[config.mk]
export PLATFORM = asap7
export DESIGN_NAME = mem_access_stage
export DESIGN_NICKNAME = d
export VERILOG_FILES = /design/src/rtl/mem_access_stage.sv
export SDC_FILE = /design/constraint.sdc
export NUM_CORES = 1
export LEC_CHECK = 0
export ABC_AREA = 1
export BUFFER_PORTS_ARGS = -buffer_cell BUFx2_ASAP7_75t_R
export CAP_MARGIN = 20
export CORE_MARGIN = 1.5
export CORE_UTILIZATION = 54
export CORNER = BC
export DETAILED_ROUTE_END_ITERATION = 7
export PLACE_DENSITY = 0.83
export SYNTH_ARGS = -nofsm -noshare
export SYNTH_HDL_FRONTEND = slang
export SYNTH_SLANG_ARGS = --single-unit
export TNS_END_PERCENT = 5
[constraint.sdc]
# times in ps, capacitances in fF
create_clock -name clk -period 270 [get_ports clk]
set_input_delay 13.5 -clock clk [delete_from_list [all_inputs] [get_ports clk]]
set_output_delay 13.5 -clock clk [all_outputs]
set_load 10 [all_outputs]
[src/rtl/mem_access_stage.sv]
// mem_access_stage: memory-access pipeline stage downstream of execute.
// Registers the execute result and runs load/store accesses to data
// memory over a req/ack handshake. While an access is outstanding,
// ex_ready is held low so that execute stalls. The writeback bundle
// sent to the register file is registered.
//
// Optional feature: define DMEM_TIMEOUT_EN to abort an access that
// has gone TIMEOUT_CYCLES cycles without an ack.
//
// Handshake semantics:
//   ex side:   an instruction transfers on a clock edge where
//              ex_valid && ex_ready. ex_ready depends only on the state
//              and never on ex_valid.
//   dmem side: dmem_req rises in the cycle after an aligned load/store
//              is accepted. dmem_req, dmem_we, dmem_addr and dmem_wdata
//              stay stable until the cycle in which dmem_ack is sampled
//              high, and that cycle is included. In that ack cycle the
//              read data is taken from dmem_rdata. dmem_ack is ignored
//              whenever no request is outstanding.
module mem_access_stage #(
    parameter int ADDR_W         = 32,
    parameter int TIMEOUT_CYCLES = 16
) (
    input  logic              clk,
    input  logic              reset,
    // execute-stage side
    input  logic              ex_valid,
    output logic              ex_ready,
    input  logic [1:0]        mem_op,
    input  logic [32:0]       ex_result,
    input  logic              ex_w_enable,
    input  logic              ex_w_select,
    input  logic [2:0]        dest_reg,
    input  logic [31:0]       base_value,
    input  logic [15:0]       offset,
    input  logic [31:0]       store_data,
    // data-memory side
    output logic              dmem_req,
    output logic              dmem_we,
    output logic [ADDR_W-1:0] dmem_addr,
    output logic [31:0]       dmem_wdata,
    input  logic [31:0]       dmem_rdata,
    input  logic              dmem_ack,
    // writeback side
    output logic              wb_valid,
    output logic              w_enable,
    output logic              w_select,
    output logic [2:0]        w_reg,
    output logic [31:0]       w_data,
    output logic              mem_fault,
    // debug: current FSM state (0 = IDLE, 1 = ACCESS)
    output logic              state_dbg
);

    localparam logic [1:0] OP_LOAD  = 2'b01;
    localparam logic [1:0] OP_STORE = 2'b10;

    typedef enum logic {
        IDLE   = 1'b0,
        ACCESS = 1'b1
    } state_t;

    state_t state_q;
    state_t state_d;

    // The carry bit in ex_result is deliberately dropped.
    logic carry_unused;
    assign carry_unused = ex_result[32];

    // ------------------------------------------------------------------
    // Decode of the instruction on offer
    // ------------------------------------------------------------------
    logic              accept;
    logic              is_mem_op;
    logic [ADDR_W-1:0] eff_addr;
    logic              misaligned;
    logic              start_access;
    logic              access_done;
    logic              timeout_hit;

    assign accept       = ex_valid && ex_ready;
    assign is_mem_op    = (mem_op == OP_LOAD) || (mem_op == OP_STORE);
    // The offset is sign-extended and the sum is truncated to ADDR_W.
    assign eff_addr     = ADDR_W'(base_value) + ADDR_W'($signed(offset));
    assign misaligned   = (eff_addr[1:0] != 2'b00);
    assign start_access = accept && is_mem_op && !misaligned;
    assign access_done  = (state_q == ACCESS) && dmem_ack;

    // ------------------------------------------------------------------
    // Access timeout (optional)
    // ------------------------------------------------------------------
`ifdef DMEM_TIMEOUT_EN
    localparam int CNT_W = (TIMEOUT_CYCLES < 2) ? 1 : $clog2(TIMEOUT_CYCLES);

    logic [CNT_W-1:0] wait_cnt_q;

    // The abort fires at the end of the TIMEOUT_CYCLES-th ACCESS cycle
    // that has no ack. An ack arriving in that same cycle takes
    // priority over the abort.
    assign timeout_hit = (state_q == ACCESS) && !dmem_ack &&
                         (wait_cnt_q == CNT_W'(TIMEOUT_CYCLES - 1));

    // Counts the ACCESS cycles without an ack. It is cleared whenever
    // an access starts.
    always_ff @(posedge clk) begin
        if (reset) begin
            wait_cnt_q <= '0;
        end else if (start_access) begin
            wait_cnt_q <= '0;
        end else if ((state_q == ACCESS) && !dmem_ack && !timeout_hit) begin
            wait_cnt_q <= wait_cnt_q + CNT_W'(1);
        end
    end
`else
    localparam int TIMEOUT_UNUSED = TIMEOUT_CYCLES;

    assign timeout_hit = 1'b0;
`endif

    // ------------------------------------------------------------------
    // FSM
    // ------------------------------------------------------------------
    // State register.
    always_ff @(posedge clk) begin
        if (reset) begin
            state_q <= IDLE;
        end else begin
            state_q <= state_d;
        end
    end

    // Next-state logic: move to ACCESS on an aligned load/store, and
    // return to IDLE on an ack or a timeout.
    always_comb begin
        state_d = state_q;
        case (state_q)
            IDLE: begin
                if (start_access) begin
                    state_d = ACCESS;
                end
            end
            ACCESS: begin
                if (access_done || timeout_hit) begin
                    state_d = IDLE;
                end
            end
            default: state_d = IDLE;
        endcase
    end

    // State-decoded outputs: stall execute and drive the request while
    // in ACCESS.
    always_comb begin
        ex_ready  = 1'b0;
        dmem_req  = 1'b0;
        state_dbg = 1'b0;
        case (state_q)
            IDLE: begin
                ex_ready  = 1'b1;
            end
            ACCESS: begin
                dmem_req  = 1'b1;
                state_dbg = 1'b1;
            end
            default: begin
                ex_ready  = 1'b0;
            end
        endcase
    end

    // ------------------------------------------------------------------
    // Request payload and latched destination
    // ------------------------------------------------------------------
    logic       lat_w_select;
    logic [2:0] lat_dest_reg;

    // Capture the memory request payload when an access starts. It is
    // then held stable for the whole ACCESS period.
    always_ff @(posedge clk) begin
        if (reset) begin
            dmem_we      <= 1'b0;
            dmem_addr    <= '0;
            dmem_wdata   <= '0;
            lat_w_select <= 1'b0;
            lat_dest_reg <= '0;
        end else if (start_access) begin
            dmem_we      <= (mem_op == OP_STORE);
            dmem_addr    <= eff_addr;
            dmem_wdata   <= store_data;
            lat_w_select <= ex_w_select;
            lat_dest_reg <= dest_reg;
        end
    end

    // ------------------------------------------------------------------
    // Writeback bundle and fault pulse
    // ------------------------------------------------------------------
    // wb_valid, w_enable and mem_fault are one-cycle pulses. w_data,
    // w_reg and w_select keep their values until the next writeback.
    always_ff @(posedge clk) begin
        if (reset) begin
            wb_valid  <= 1'b0;
            w_enable  <= 1'b0;
            w_select  <= 1'b0;
            w_reg     <= '0;
            w_data    <= '0;
            mem_fault <= 1'b0;
        end else begin
            wb_valid  <= 1'b0;
            w_enable  <= 1'b0;
            mem_fault <= 1'b0;
            if (accept && !is_mem_op) begin
                // ALU or pass-through result: write back on the next cycle
                wb_valid <= 1'b1;
                w_enable <= ex_w_enable;
                w_select <= ex_w_select;
                w_reg    <= dest_reg;
                w_data   <= ex_result[31:0];
            end else if (accept && is_mem_op && misaligned) begin
                // misaligned: no request, fault pulse only
                mem_fault <= 1'b1;
            end else if (access_done) begin
                wb_valid <= 1'b1;
                w_enable <= !dmem_we;
                w_select <= lat_w_select;
                w_reg    <= lat_dest_reg;
                if (!dmem_we) begin
                    w_data <= dmem_rdata;
                end
            end else if (timeout_hit) begin
                mem_fault <= 1'b1;
            end
        end
    end

endmodule

---- Word level (Yosys, flattened, before mapping) ----
Index checks and enable logic that the tools add are counted.
word-level totals
  register bits ........................... 109
  logic and storage cells ................. 55
cells by class
  add/sub/neg operators ................... 1
  equality and inequality tests ........... 4
  muxes and demuxes ....................... 22
  bitwise operators ....................... 1
  reduce and logical (&&, ||, !) cells .... 15
operators by type and width
  cell                                                                     number
  32-bit two-way mux                                                       4
  32-bit adder                                                             1
  1-bit two-way mux                                                        14
  3-bit two-way mux                                                        3
  1-bit logical AND                                                        6
  2-bit nonzero test                                                       2
  1-bit logical NOT                                                        3
  3-bit AND reduction                                                      1
  2-bit by 1-bit == test with 1-bit output, second input constant          1
  2-bit == test, second input constant                                     1
  2-bit by 1-bit inequality test with 1-bit output, second input constant  1
  2-bit inequality test, second input constant                             1
  1-bit case mux with 2 select lines                                       1
  2-bit AND reduction                                                      1
  2-bit OR reduction                                                       1
  1-bit logical OR                                                         1
  1-bit NOT                                                                1

---- Logic depth before layout (Yosys ltp) ----
Gate-level depths: netlist of the first run.
  depth after elaboration ................. 6
  gate-level depth with buffers ........... 12
  depth with buffers taken out ............ 11

---- Least setup slack after synthesis of the first run ----
Ideal clock, no wire load.
  path type ............................... register to register
  from .................................... register state_q
  to ...................................... register w_data[0]
  library setup time ...................... 10.1 ps
  data arrival time ....................... 246.0 ps
  required time ........................... 259.9 ps
  setup slack ............................. 13.9 ps
  cell stages (with the launch flop) ...... 7
  buffers on the path ..................... 1
  path through ............................ DFFHQNx1 > INVx1 > AND3x1 > INVx1 > BUFx2 > AO21x1 > OA211x2
on the way
  longest elaborated chain between the ends .. 6
  elaborated cells between the ends (all ways) .. 11
  classes of those cells .................. eq/ne: 2; mux: 2; reduce/logical: 7
ends and longest elaborated chain
  what                                    line  text
  from (decl)                             63    state_t state_q;
  from (signal assigned)                  128   state_q <= state_d;
  1-bit two-way mux                       157   case (state_q)
  1-bit logical AND                       81    assign accept = ex_valid && ex_ready;
  1-bit logical AND (2 in a row)          219   end else if (accept && is_mem_op && misaligned) begin
  2-bit inequality test (no source line)  n/a
  3-bit AND reduction (no source line)    n/a
  to (signal assigned)                    218   w_data <= ex_result[31:0];
  to (signal assigned)                    228   w_data <= dmem_rdata;
  to (decl)                               49    output logic [31:0] w_data,
Several ways; a longest one is shown, not always the timed one.
A chain may end at the register's enable or synchronous reset.

---- Final worst setup path of the first run ----
  from .................................... register state_q
  to ...................................... register w_enable
on the way
  longest elaborated chain between the ends .. 6
  elaborated cells between the ends (all ways) .. 9
  classes of those cells .................. mux: 4; reduce/logical: 5
ends and longest elaborated chain
  what                            line  text
  1-bit two-way mux               157
  1-bit logical AND               81
  1-bit logical AND (2 in a row)  219
  1-bit two-way mux               219
  1-bit two-way mux *             212   if (accept && !is_mem_op) begin
  to (signal assigned)            215   w_enable <= ex_w_enable;
  to (signal assigned)            224   w_enable <= !dmem_we;
  to (decl)                       46    output logic w_enable,
Every way passes the cells marked *; elsewhere a longest branch is shown, timed or not.

==> flow_summary_export.csv, run 1 <==
group,metric,value,unit
clock_tree,cts_made_buffers,9,
synth,synthCells,964,
floorplan,rows,52,
clock_tree,path_clk_slew,24,ps
global_routing,grt_pass1_wl,4690,µm
synth,yosysTopAreaCell,"DFFHQNx1",
clock_tree,clk_latency,51,ps
clock_tree,cts_tree,"done",
sta,worst_pin_slew,129,ps
worst_setup_path,crit_type,"flop to flop",
synth,synthFlopType,"DFFHQNx1",
worst_setup_path,critPathBufInv,3,
clock_tree,cts-root-buf,"BUFx4",
worst_setup_path,path_common_cell,"INVx1",
routing,first_iter_violations,144,
sta,max-slew-margin-rel,59.6,%
synth,async_reset_ff_share,0,%
global_routing,overflow,0,
synth,yosys_warnings,1,
sta,slew_violations,0,
floorplan,io_pins,263,
cells_and_area,drive_above_1_share,49.4,%
routing,drt-total-wl,3020,µm
sta,hold_violations,0,
routing,drc,0,
sta,worst_clock_skew,3.62,ps
floorplan,die_y,17.3,µm
floorplan,coreArea,200,µm²
cells_and_area,nNetsFinal,1517,
floorplan,die_w,17.3,µm
power,finalPower,1870,µW
power,powerDensity,13000,nW/µm²
clock_tree,cts_sinks,109,
synth,synth_fa_ha_area_share,0.185,%
power,p_leak,0.0903,µW
sta,fin_tns_setup,0,ps
synth,ys_ff_latch,109,
global_routing,grtUsageTotal,12.0,%
routing,drt-vias-per-instance,6.63,
cells_and_area,syn2layout_area_growth,30.5,%
floorplan,dieArea,300,µm²
placed_design,dp.cells,1298,
routing,maxUsedRoutingLayer,"M5",
min_path,hold_class,"input port to flop",
worst_setup_path,cp_top_family,"buffers and inverters",
worst_setup_path,critical_path.max_stage_delay,55,ps
worst_setup_path,crit_chain,"INVx1, AND3x1, INVx1, BUFx3, NAND2x1, OA211x2",
sta,finalCritPeriodShare,81.4,%
cells_and_area,instances_no_fill,1469,
synth,synth_fp_nets,1121,
synth,yosys-top-cells-area,"DFFHQNx1 29%, OA21x2 9.3%, AO21x1 8.2%",
global_routing,grt_start_max_net_pins,58,
sta,rsz0062_at_grt,"no",
cells_and_area,final_common_cell,"BUFx2",
run_status,status,"complete, no violations",
clock_tree,h-tree-depth,3,
routing,wl_m4,400,µm
worst_setup_path,crit_slowest_cell,"DFFHQNx1",
worst_setup_path,arrival,263,ps
floorplan,start_util,55.2,%
worst_setup_path,worstPathMaxFanout,22,
sta,setup_viol,0,
routing,m3_length,1440,µm
job,cap_violations,0,
global_routing,first_global_vias,9137,
routing,drt_pass1_iterations,3,
synth,netlist.area_leader.share,28.8,%
synth,ys_seq_area_share,28.8,%
synth,syn_avg_cell_area,0.115,µm²
cells_and_area,reg.largest.list,"dmem_addr x32, dmem_wdata x32, w_data x32",
synth,synth_xor_area_share,9.30,%
synth,synth_comb_area_leader,"compound AO/OA/AOI/OAI gates",
cells_and_area,nFillCells,984,
placed_design,place_congestion,0.583,
worst_setup_path,cp-start-kind,"flop",
placed_design,dpl_worst_slack,38.0,ps
sta,hold_ws,2.30,ps
placed_design,dp_hpwl,2240,µm
synth,syn_area,111,µm²
routing,vias,9734,
routing,postRouteAntennaNets,0,
power,ir_drop,6.03,mV
worst_setup_path,required,313,ps
sta,min_period,220,ps
worst_setup_path,crit_path_end_kind,"flop",
clock_tree,cts.path.max_buffers,2,
synth,yosys.area_share.simple,16.2,%
routing,wl_m2,1040,µm
sta,fin_ws,50.1,ps
synth,synth_compound_area_share,34.8,%
placed_design,port_buffers,261,
sta,max_freq,4.55,GHz
routing,wl_per_cell,2.06,µm
cells_and_area,insertedDiodeCount,0,
synth,synth_cell_type_count,28,
cells_and_area,final_cell_mix,"416 x BUFx2, 184 x INVx1, 109 x DFFHQNx1",
cells_and_area,multi_input_area,66.9,µm²
cells_and_area,final-seq-area,31.8,µm²
[synth_stat cells, types with 2 or more instances]
cell type and n:
XNOR2x2 19, BUFx6f 2, AND2x2 15, OA21x2 101, AND2x4 3, AO21x1 103
BUFx2 34, BUFx3 4, INVx2 4, OA211x2 32, OAI21x1 55, AO32x1 2
AOI21x1 70, NOR2x1 73, NAND3x1 5, NAND2x2 5, XOR2x2 44, DFFHQNx1 109
NAND2x1 80, AND3x1 5, NOR2x2 5, OAI22x1 4, INVx1 185
[path summary, 6_finish.rpt]
check	from	endpoint	slack [ps]	depth (start not counted)
worst max-delay path	state_q	w_enable	50	6
worst min-delay path	mem_op[0]	dmem_we	2	4
worst max register to register	state_q	w_enable	50	6
worst min register to register	dmem_addr[0]	dmem_addr[0]	42	2
[metal layers]
| metal | vias to the layer above | global-route usage, % |
|---|---|---|
| M3 | 740 | 24.9 |
| M6 | 0 | 0 |
| M2 | 4982 | 25.6 |
| M7 | - | 0 |
| M1 | 3869 | - |
| M5 | 0 | 3.41 |
| M4 | 143 | 4.41 |
[layout make-up]
cell class / count / area share (%)
clock inverters: 3 / 0.516
inverters: 189 / 5.78
well taps: 104 / 2.10
flip-flops and latches: 109 / 22.0
repair buffers: 427 / 21.8
multi-input cells: 624 / 46.4
clock buffers: 13 / 1.34
[cell families (layout without fill, tap and decap cells)]
logic type | after synthesis | count (layout)
compound gates | 367 | 367
buf+inv | 231 | 632
simple gates | 192 | 192
flops | 109 | 109
xor+xnor | 64 | 64
fa+ha+maj | 1 | 1
[power by group]
| part | switching [µW] | total (µW) | internal, µW | leakage, µW |
|---|---|---|---|---|
| sequential | 13.8 | 677 | 663 | 0.0178 |
| clock | 222 | 421 | 199 | 0.00195 |
| combinational | 449 | 773 | 324 | 0.0705 |
| total | 684 | 1870 | 1190 | 0.0903 |
[tightest hold or removal path: cells and delay by family]
| family | cells | cell delay (ps) |
|---|---|---|
| buffers and inverters | 2 | 17 |
| AO/OA/AOI/OAI | 2 | 36 |
[through the flow]
| stage | util, % | instance area, µm² |
|---|---|---|
| after CTS | 72.0 | 144 |
| after detailed placement | 65.1 | 130 |
| after floorplan | - | 111 |
| after global placement | 65.1 | 130 |
| final | 72.0 | 144 |
| after global routing | 72.0 | 144 |
[timing repair]
action,CTS,global route
gates resized for setup,0,0
hold buffers,155,0
endpoints found under the hold margin,84,0
endpoints found under the setup margin,0,0
setup buffers,0,0
(Power assumes the default switching activity.)
==> run 2, diff against run 1 <==
--- a/config.mk
+++ b/config.mk
@@ -9,10 +9,10 @@
 export BUFFER_PORTS_ARGS = -buffer_cell BUFx2_ASAP7_75t_R
 export CAP_MARGIN = 20
 export CORE_MARGIN = 1.5
-export CORE_UTILIZATION = 54
+export CORE_UTILIZATION = 48
 export CORNER = BC
 export DETAILED_ROUTE_END_ITERATION = 7
-export PLACE_DENSITY = 0.83
+export PLACE_DENSITY = 0.79
 export SYNTH_ARGS = -nofsm -noshare
 export SYNTH_HDL_FRONTEND = slang
 export SYNTH_SLANG_ARGS = --single-unit
==> constraint.sdc (replaced) <==
# times in ps, capacitances in fF
create_clock -name clk -period 190 [get_ports clk]
set_input_delay 9.5 -clock clk [delete_from_list [all_inputs] [get_ports clk]]
set_output_delay 9.5 -clock clk [all_outputs]
set_load 10 [all_outputs]
==> run 2 against run 1 <==
Core utilization shrank 3.8 points. Clock skew grew 0.35 ps. Sequential power grew 42%. Worst hold slack lost 0.61 ps. Total power grew 44%. Fmax grew 17%. Cell area grew 6.3%. Critical path depth shrank 1. Sequential share of layout area shrank 1.3 points. Global-route usage shrank 0.52 points. Clock power grew 29%. Cell count grew 7.0%. Critical path type unchanged. Critical endpoint is now dmem_wdata[1].
==> flow_summary_export.csv, run 2 (synthesis results as in run 1) <==
group,metric,value,unit
run_status,status,"complete, no violations",
clock_tree,cts_made_buffers,9,
global_routing,grtUsageTotal,11.5,%
routing,drc,0,
worst_setup_path,reg2regPathDepth,5,
power,swShare,37.5,%
power,powerDensity,17600,nW/µm²
cells_and_area,nNetsFinal,1614,
routing,m3_length,1540,µm
sta,max_freq,5.30,GHz
cells_and_area,reg.largest.list,"dmem_addr x32, dmem_wdata x32, w_data x32",
sta,finalCritPeriodShare,99.3,%
sta,max-slew-margin-rel,69.6,%
cells_and_area,multi_input_area,67.1,µm²
sta,worst_pin_slew,97.2,ps
routing,drt_pass1_iterations,4,
worst_setup_path,arrival,232,ps
sta,rsz0062_at_grt,"no",
routing,first_iter_violations,160,
power,p_clk_share,20.3,%
power,p_int,1680,µW
cells_and_area,post-route-util,68.3,%
clock_tree,h-tree-depth,3,
floorplan,rows,55,
placed_design,dpl_worst_slack,-10.0,ps
min_path,hold_path_end,"w_data[6]",
min_path,hold_path_depth,4,
routing,postRouteAntennaNets,0,
global_routing,grt_start_max_net_pins,50,
routing,drt-total-wl,3200,µm
global_routing,grt_pass1_wl,4890,µm
min_path,hold_class,"input port to flop",
cells_and_area,syn2layout_area_growth,38.7,%
worst_setup_path,required,233,ps
worst_setup_path,cp-start-kind,"flop",
worst_setup_path,crit_type,"flop to flop",
routing,drt-vias-per-instance,6.46,
placed_design,place_congestion,0.577,
sta,worst_clock_skew,3.97,ps
routing,wl_m4,413,µm
cells_and_area,drive_above_1_share,53.1,%
clock_tree,cts-root-buf,"BUFx4",
routing,wl_m2,1070,µm
placed_design,dp_hpwl,2330,µm
cells_and_area,insertedDiodeCount,0,
routing,vias,10200,
worst_setup_path,r2r_end,"dmem_wdata[1]",
global_routing,overflow,0,
power,ir_drop,8.39,mV
floorplan,io_pins,263,
clock_tree,clk_latency,51,ps
worst_setup_path,worstPathMaxFanout,38,
routing,wl_per_cell,2.03,µm
worst_setup_path,reg2reg_setup_slack,1,ps
global_routing,first_global_vias,9640,
floorplan,coreArea,225,µm²
cells_and_area,final_common_cell,"BUFx2",
sta,slew_violations,0,
cells_and_area,final_cell_mix,"451 x BUFx2, 183 x INVx1, 108 x DFFHQNx1",
clock_tree,path_clk_slew,25,ps
power,p_comb_share,43.9,%
cells_and_area,final-seq-area,31.8,µm²
floorplan,start_util,49.2,%
sta,min_period,189,ps
worst_setup_path,regToRegStartpoint,"state_q",
worst_setup_path,crit_path_end_kind,"flop",
placed_design,port_buffers,261,
clock_tree,cts_tree,"done",
cells_and_area,nFillCells,1075,
sta,setup_viol,0,
sta,hold_violations,0,
job,cap_violations,0,
power,p_leak,0.0989,µW
floorplan,dieArea,330,µm²
sta,fin_ws,1.36,ps
min_path,worstHoldStart,"ex_result[6]",
power,switchingPower,1010,µW
clock_tree,cts.path.max_buffers,2,
power,power_frac_seq,35.8,%
floorplan,die_w,18.2,µm
floorplan,die_y,18.2,µm
clock_tree,cts_sinks,109,
==> run 2: changes by cell type in the layout (fill, tap and decap cells not counted), moves of 2 or more <==
cell / delta
BUFx3: +52
BUFx2: +35
BUFx6f: +10
BUFx12: -2
INVx5: +2
==> run 2: layout make-up <==
cell class	count	share of cell area, %
inverter	189	5.48
sequential	109	20.7
clock inverter	5	0.618
clock buffer	11	0.932
tap	110	2.09
multi-input combinational	624	43.8
timing repair buffer	524	26.3
==> run 2: worst max-delay path: stages (launching register included) <==
cell	delay, ps
DFFHQNx2	50
AND3x1	28
NAND2x2	12
INVx1	14
BUFx6f	20
OA21x2	28
==> run 2: worst max path at each step <==
stage | start | endpoint | slack [ps]
2_1_floorplan | state_q | w_data[10] | -16
3_3_place_gp | offset[0] | dmem_we | -8
3_5_place_dp | offset[0] | dmem_we | -10
4_1_cts | state_q | dmem_we | 6
5_1_grt | state_q | dmem_wdata[1] | 2
6_report | state_q | dmem_wdata[1] | 1
==> run 2: stage by stage <==
stage	power [µW]	hold slack, ps	std cells	area, µm²	setup TNS (ps)
final	2690	1.69	1572	153	0
after global routing	2760	0.208	1572	153	0
after CTS	2680	0.00833	1567	153	0
after detailed placement	2080	28.0	1364	137	-367
after global placement	2070	27.5	1364	137	-257
after floorplan	1810	14.3	964	111	-907
==> run 2: per-layer routing <==
layer  up-vias  GRT usage, %  share of wire (%)
M1        4063             -                  -
M2        5214          24.4                 34
M3         734          24.2                 48
M4         142          3.46                 13
M5           2          3.73                5.4
M6           2             0                  0
M7           -             0                  0
==> run 2: repair_timing <==
item                                   in CTS  in global routing
setup buffers                               0                  3
endpoints found under the hold margin      84                  2
resized for setup                           0                  1
setup endpoints to repair                   0                 43
hold buffers                              187                  2
==> run 2: power by group through the flow <==
| stage | clock network [µW] | registers (µW) | logic (µW) |
|---|---|---|---|
| after floorplan | 0 | 996 | 819 |
| after global placement | 0 | 996 | 1080 |
| after detailed placement | 0 | 997 | 1080 |
| after CTS | 549 | 961 | 1170 |
| after global routing | 571 | 965 | 1220 |
| final | 545 | 963 | 1180 |
==> run 3, diff against run 2 <==
--- a/config.mk
+++ b/config.mk
@@ -13,6 +13,7 @@
 export CORNER = BC
 export DETAILED_ROUTE_END_ITERATION = 7
 export PLACE_DENSITY = 0.79
+export SETUP_SLACK_MARGIN = 40.0
 export SYNTH_ARGS = -nofsm -noshare
 export SYNTH_HDL_FRONTEND = slang
 export SYNTH_SLANG_ARGS = --single-unit
==> run 3 against run 2 <==
Critical path depth rose by 1. Fmax rose by 5.9%. Via count increased by 2.5%. Clock skew rose by 0.35 ps. Sequential share of layout area decreased by 0.40 points. Largest power group unchanged.
==> flow_summary_export.csv, run 3 (synthesis results as in run 1) <==
group,metric,value,unit
cells_and_area,reg.largest.list,"dmem_addr x32, dmem_wdata x32, w_data x32",
worst_setup_path,critical_path.max_stage_delay,51,ps
min_path,hold_path_end,"w_data[11]",
min_path,worstHoldStart,"dmem_rdata[11]",
worst_setup_path,critPathBufInv,2,
global_routing,grtUsageTotal,12.2,%
routing,drt-vias-per-instance,6.56,
worst_setup_path,r2r_end,"w_data[28]",
worst_setup_path,cp-start-kind,"flop",
sta,rsz0062_at_grt,"yes",
cells_and_area,drive_above_1_share,53.8,%
clock_tree,cts_tree,"done",
cells_and_area,instances_no_fill,1587,
global_routing,overflow,0,
floorplan,die_y,18.2,µm
sta,finalCritPeriodShare,93.8,%
routing,postRouteAntennaNets,0,
worst_setup_path,crit_chain,"BUFx3, NAND3x2, INVx5, AO21x1, AO21x1, OA211x2",
worst_setup_path,arrival,228,ps
run_status,status,"complete, no violations",
worst_setup_path,required,240,ps
sta,fin_ws,11.9,ps
clock_tree,cts-root-buf,"BUFx4",
sta,hold_violations,0,
global_routing,grt_pass1_wl,5150,µm
power,p_comb_share,44.5,%
worst_setup_path,reg2regPathDepth,6,
cells_and_area,final_cell_mix,"453 x BUFx2, 181 x INVx1, 108 x DFFHQNx1",
placed_design,dpl_worst_slack,-10.0,ps
sta,fin_tns_setup,0,ps
power,p_int,1700,µW
power,switchingPower,1030,µW
floorplan,start_util,49.2,%
placed_design,dp_hpwl,2330,µm
sta,worst_clock_skew,4.32,ps
worst_setup_path,crit_slowest_cell,"DFFHQNx2",
floorplan,io_pins,263,
clock_tree,clk_latency,51,ps
routing,wl_m4,471,µm
min_path,hold_class,"input port to flop",
power,p_leak,0.104,µW
placed_design,port_buffers,261,
placed_design,dp.cells,1364,
power,powerDensity,17500,nW/µm²
cells_and_area,syn2layout_area_growth,41.4,%
sta,max-slew-margin-rel,73.8,%
routing,m3_length,1640,µm
worst_setup_path,path_common_cell,"AO21x1",
global_routing,grt_start_max_net_pins,50,
sta,min_period,178,ps
sta,setup_viol,0,
worst_setup_path,worstPathMaxFanout,16,
sta,worst_pin_slew,83.8,ps
cells_and_area,final-seq-area,31.8,µm²
cells_and_area,final_common_cell,"BUFx2",
worst_setup_path,crit_path_end_kind,"flop",
routing,drt-total-wl,3410,µm
floorplan,coreArea,225,µm²
routing,drc,0,
worst_setup_path,crit_type,"flop to flop",
routing,wl_per_cell,2.15,µm
worst_setup_path,cp_top_family,"compound AO/OA/AOI/OAI gates",
power,swShare,37.7,%
min_path,hold_path_depth,4,
floorplan,rows,55,
cells_and_area,nFillCells,1048,
routing,drt_pass1_iterations,4,
sta,hold_ws,1.72,ps
cells_and_area,multi_input_area,67.3,µm²
power,power_frac_seq,35.3,%
power,ir_drop,7.72,mV
clock_tree,cts_made_buffers,9,
floorplan,die_w,18.2,µm
placed_design,place_congestion,0.577,
floorplan,dieArea,330,µm²
routing,first_iter_violations,195,
clock_tree,cts_sinks,109,
cells_and_area,nNetsFinal,1629,
worst_setup_path,regToRegStartpoint,"state_q",
worst_setup_path,reg2reg_setup_slack,12,ps
clock_tree,h-tree-depth,3,
routing,vias,10400,
clock_tree,path_clk_slew,28,ps
power,p_clk_share,20.2,%
routing,wl_m2,1100,µm
clock_tree,cts.path.max_buffers,2,
cells_and_area,insertedDiodeCount,0,
sta,slew_violations,0,
job,cap_violations,0,
sta,max_freq,5.61,GHz
global_routing,first_global_vias,9940,
==> run 3: changes by cell type in the layout (fill, tap and decap cells not counted), moves of 2 or more <==
cell,delta
BUFx6f,+3
BUFx4,+3
AND3x4,+2
BUFx3,-2
INVx2,+2
BUFx2,+2
BUFx12f,+5
INVx1,-2
==> run 3: worst max path at each step <==
stage / from / end / slack (ps) / depth (start not counted)
final: state_q / w_data[28] / 12 / 6
after global routing: state_q / w_data[21] / 8 / 6
after CTS: state_q / w_data[25] / 17 / 6
after detailed placement: offset[0] / dmem_we / -10 / 9
after global placement: offset[0] / dmem_we / -8 / 9
after floorplan: state_q / w_data[10] / -16 / 6
==> run 3: power groups by stage <==
| stage | Clock, µW | Combinational, µW | Sequential, µW |
|---|---|---|---|
| 4_1_cts | 549 | 1200 | 961 |
| 5_1_grt | 576 | 1250 | 965 |
| 3_3_place_gp | 0 | 1080 | 996 |
| 6_report | 552 | 1210 | 963 |
| 2_1_floorplan | 0 | 819 | 996 |
| 3_5_place_dp | 0 | 1080 | 997 |
==> run 3: area by class of cell <==
class,count,area share (%)
Clock buffer,11,0.914
Clock inverter,5,0.606
Inverter,189,5.41
Multi-Input combinational cell,624,43.1
Sequential cell,109,20.3
Tap cell,110,2.05
Timing Repair Buffer,538,27.5
Timing Repair inverter,1,0.0560
==> run 3: worst register-to-register path, delay by kind of cell, from the launching register on <==
kind,cells,stage delay (ps)
compound gates,3,64
buf+inv,2,38
flops,1,51
simple gates,1,24
==> run 3: metrics by stage <==
step	total power [µW]	util (%)	instance area (µm²)
after floorplan	1810	-	111
after global placement	2070	60.9	137
after detailed placement	2080	60.9	137
after CTS	2710	69.5	156
after global routing	2790	69.6	156
final	2730	69.6	156
==> run 3: per-layer routing <==
layer	global-route usage, %	vias to the layer above
M1	-	4092
M2	25.5	5351
M3	25.9	790
M4	3.87	174
M5	4.08	2
M6	0	0
M7	0	-
==> run 3: what timing repair did <==
action / 4_1_cts / 5_1_grt
setup buffers: 7 / 0
gates cloned: 9 / 0
pin swaps: 5 / 0
endpoints found under the setup margin: 112 / 112
resized for setup: 33 / 0
hold endpoints to repair: 84 / 4
hold buffers: 187 / 4
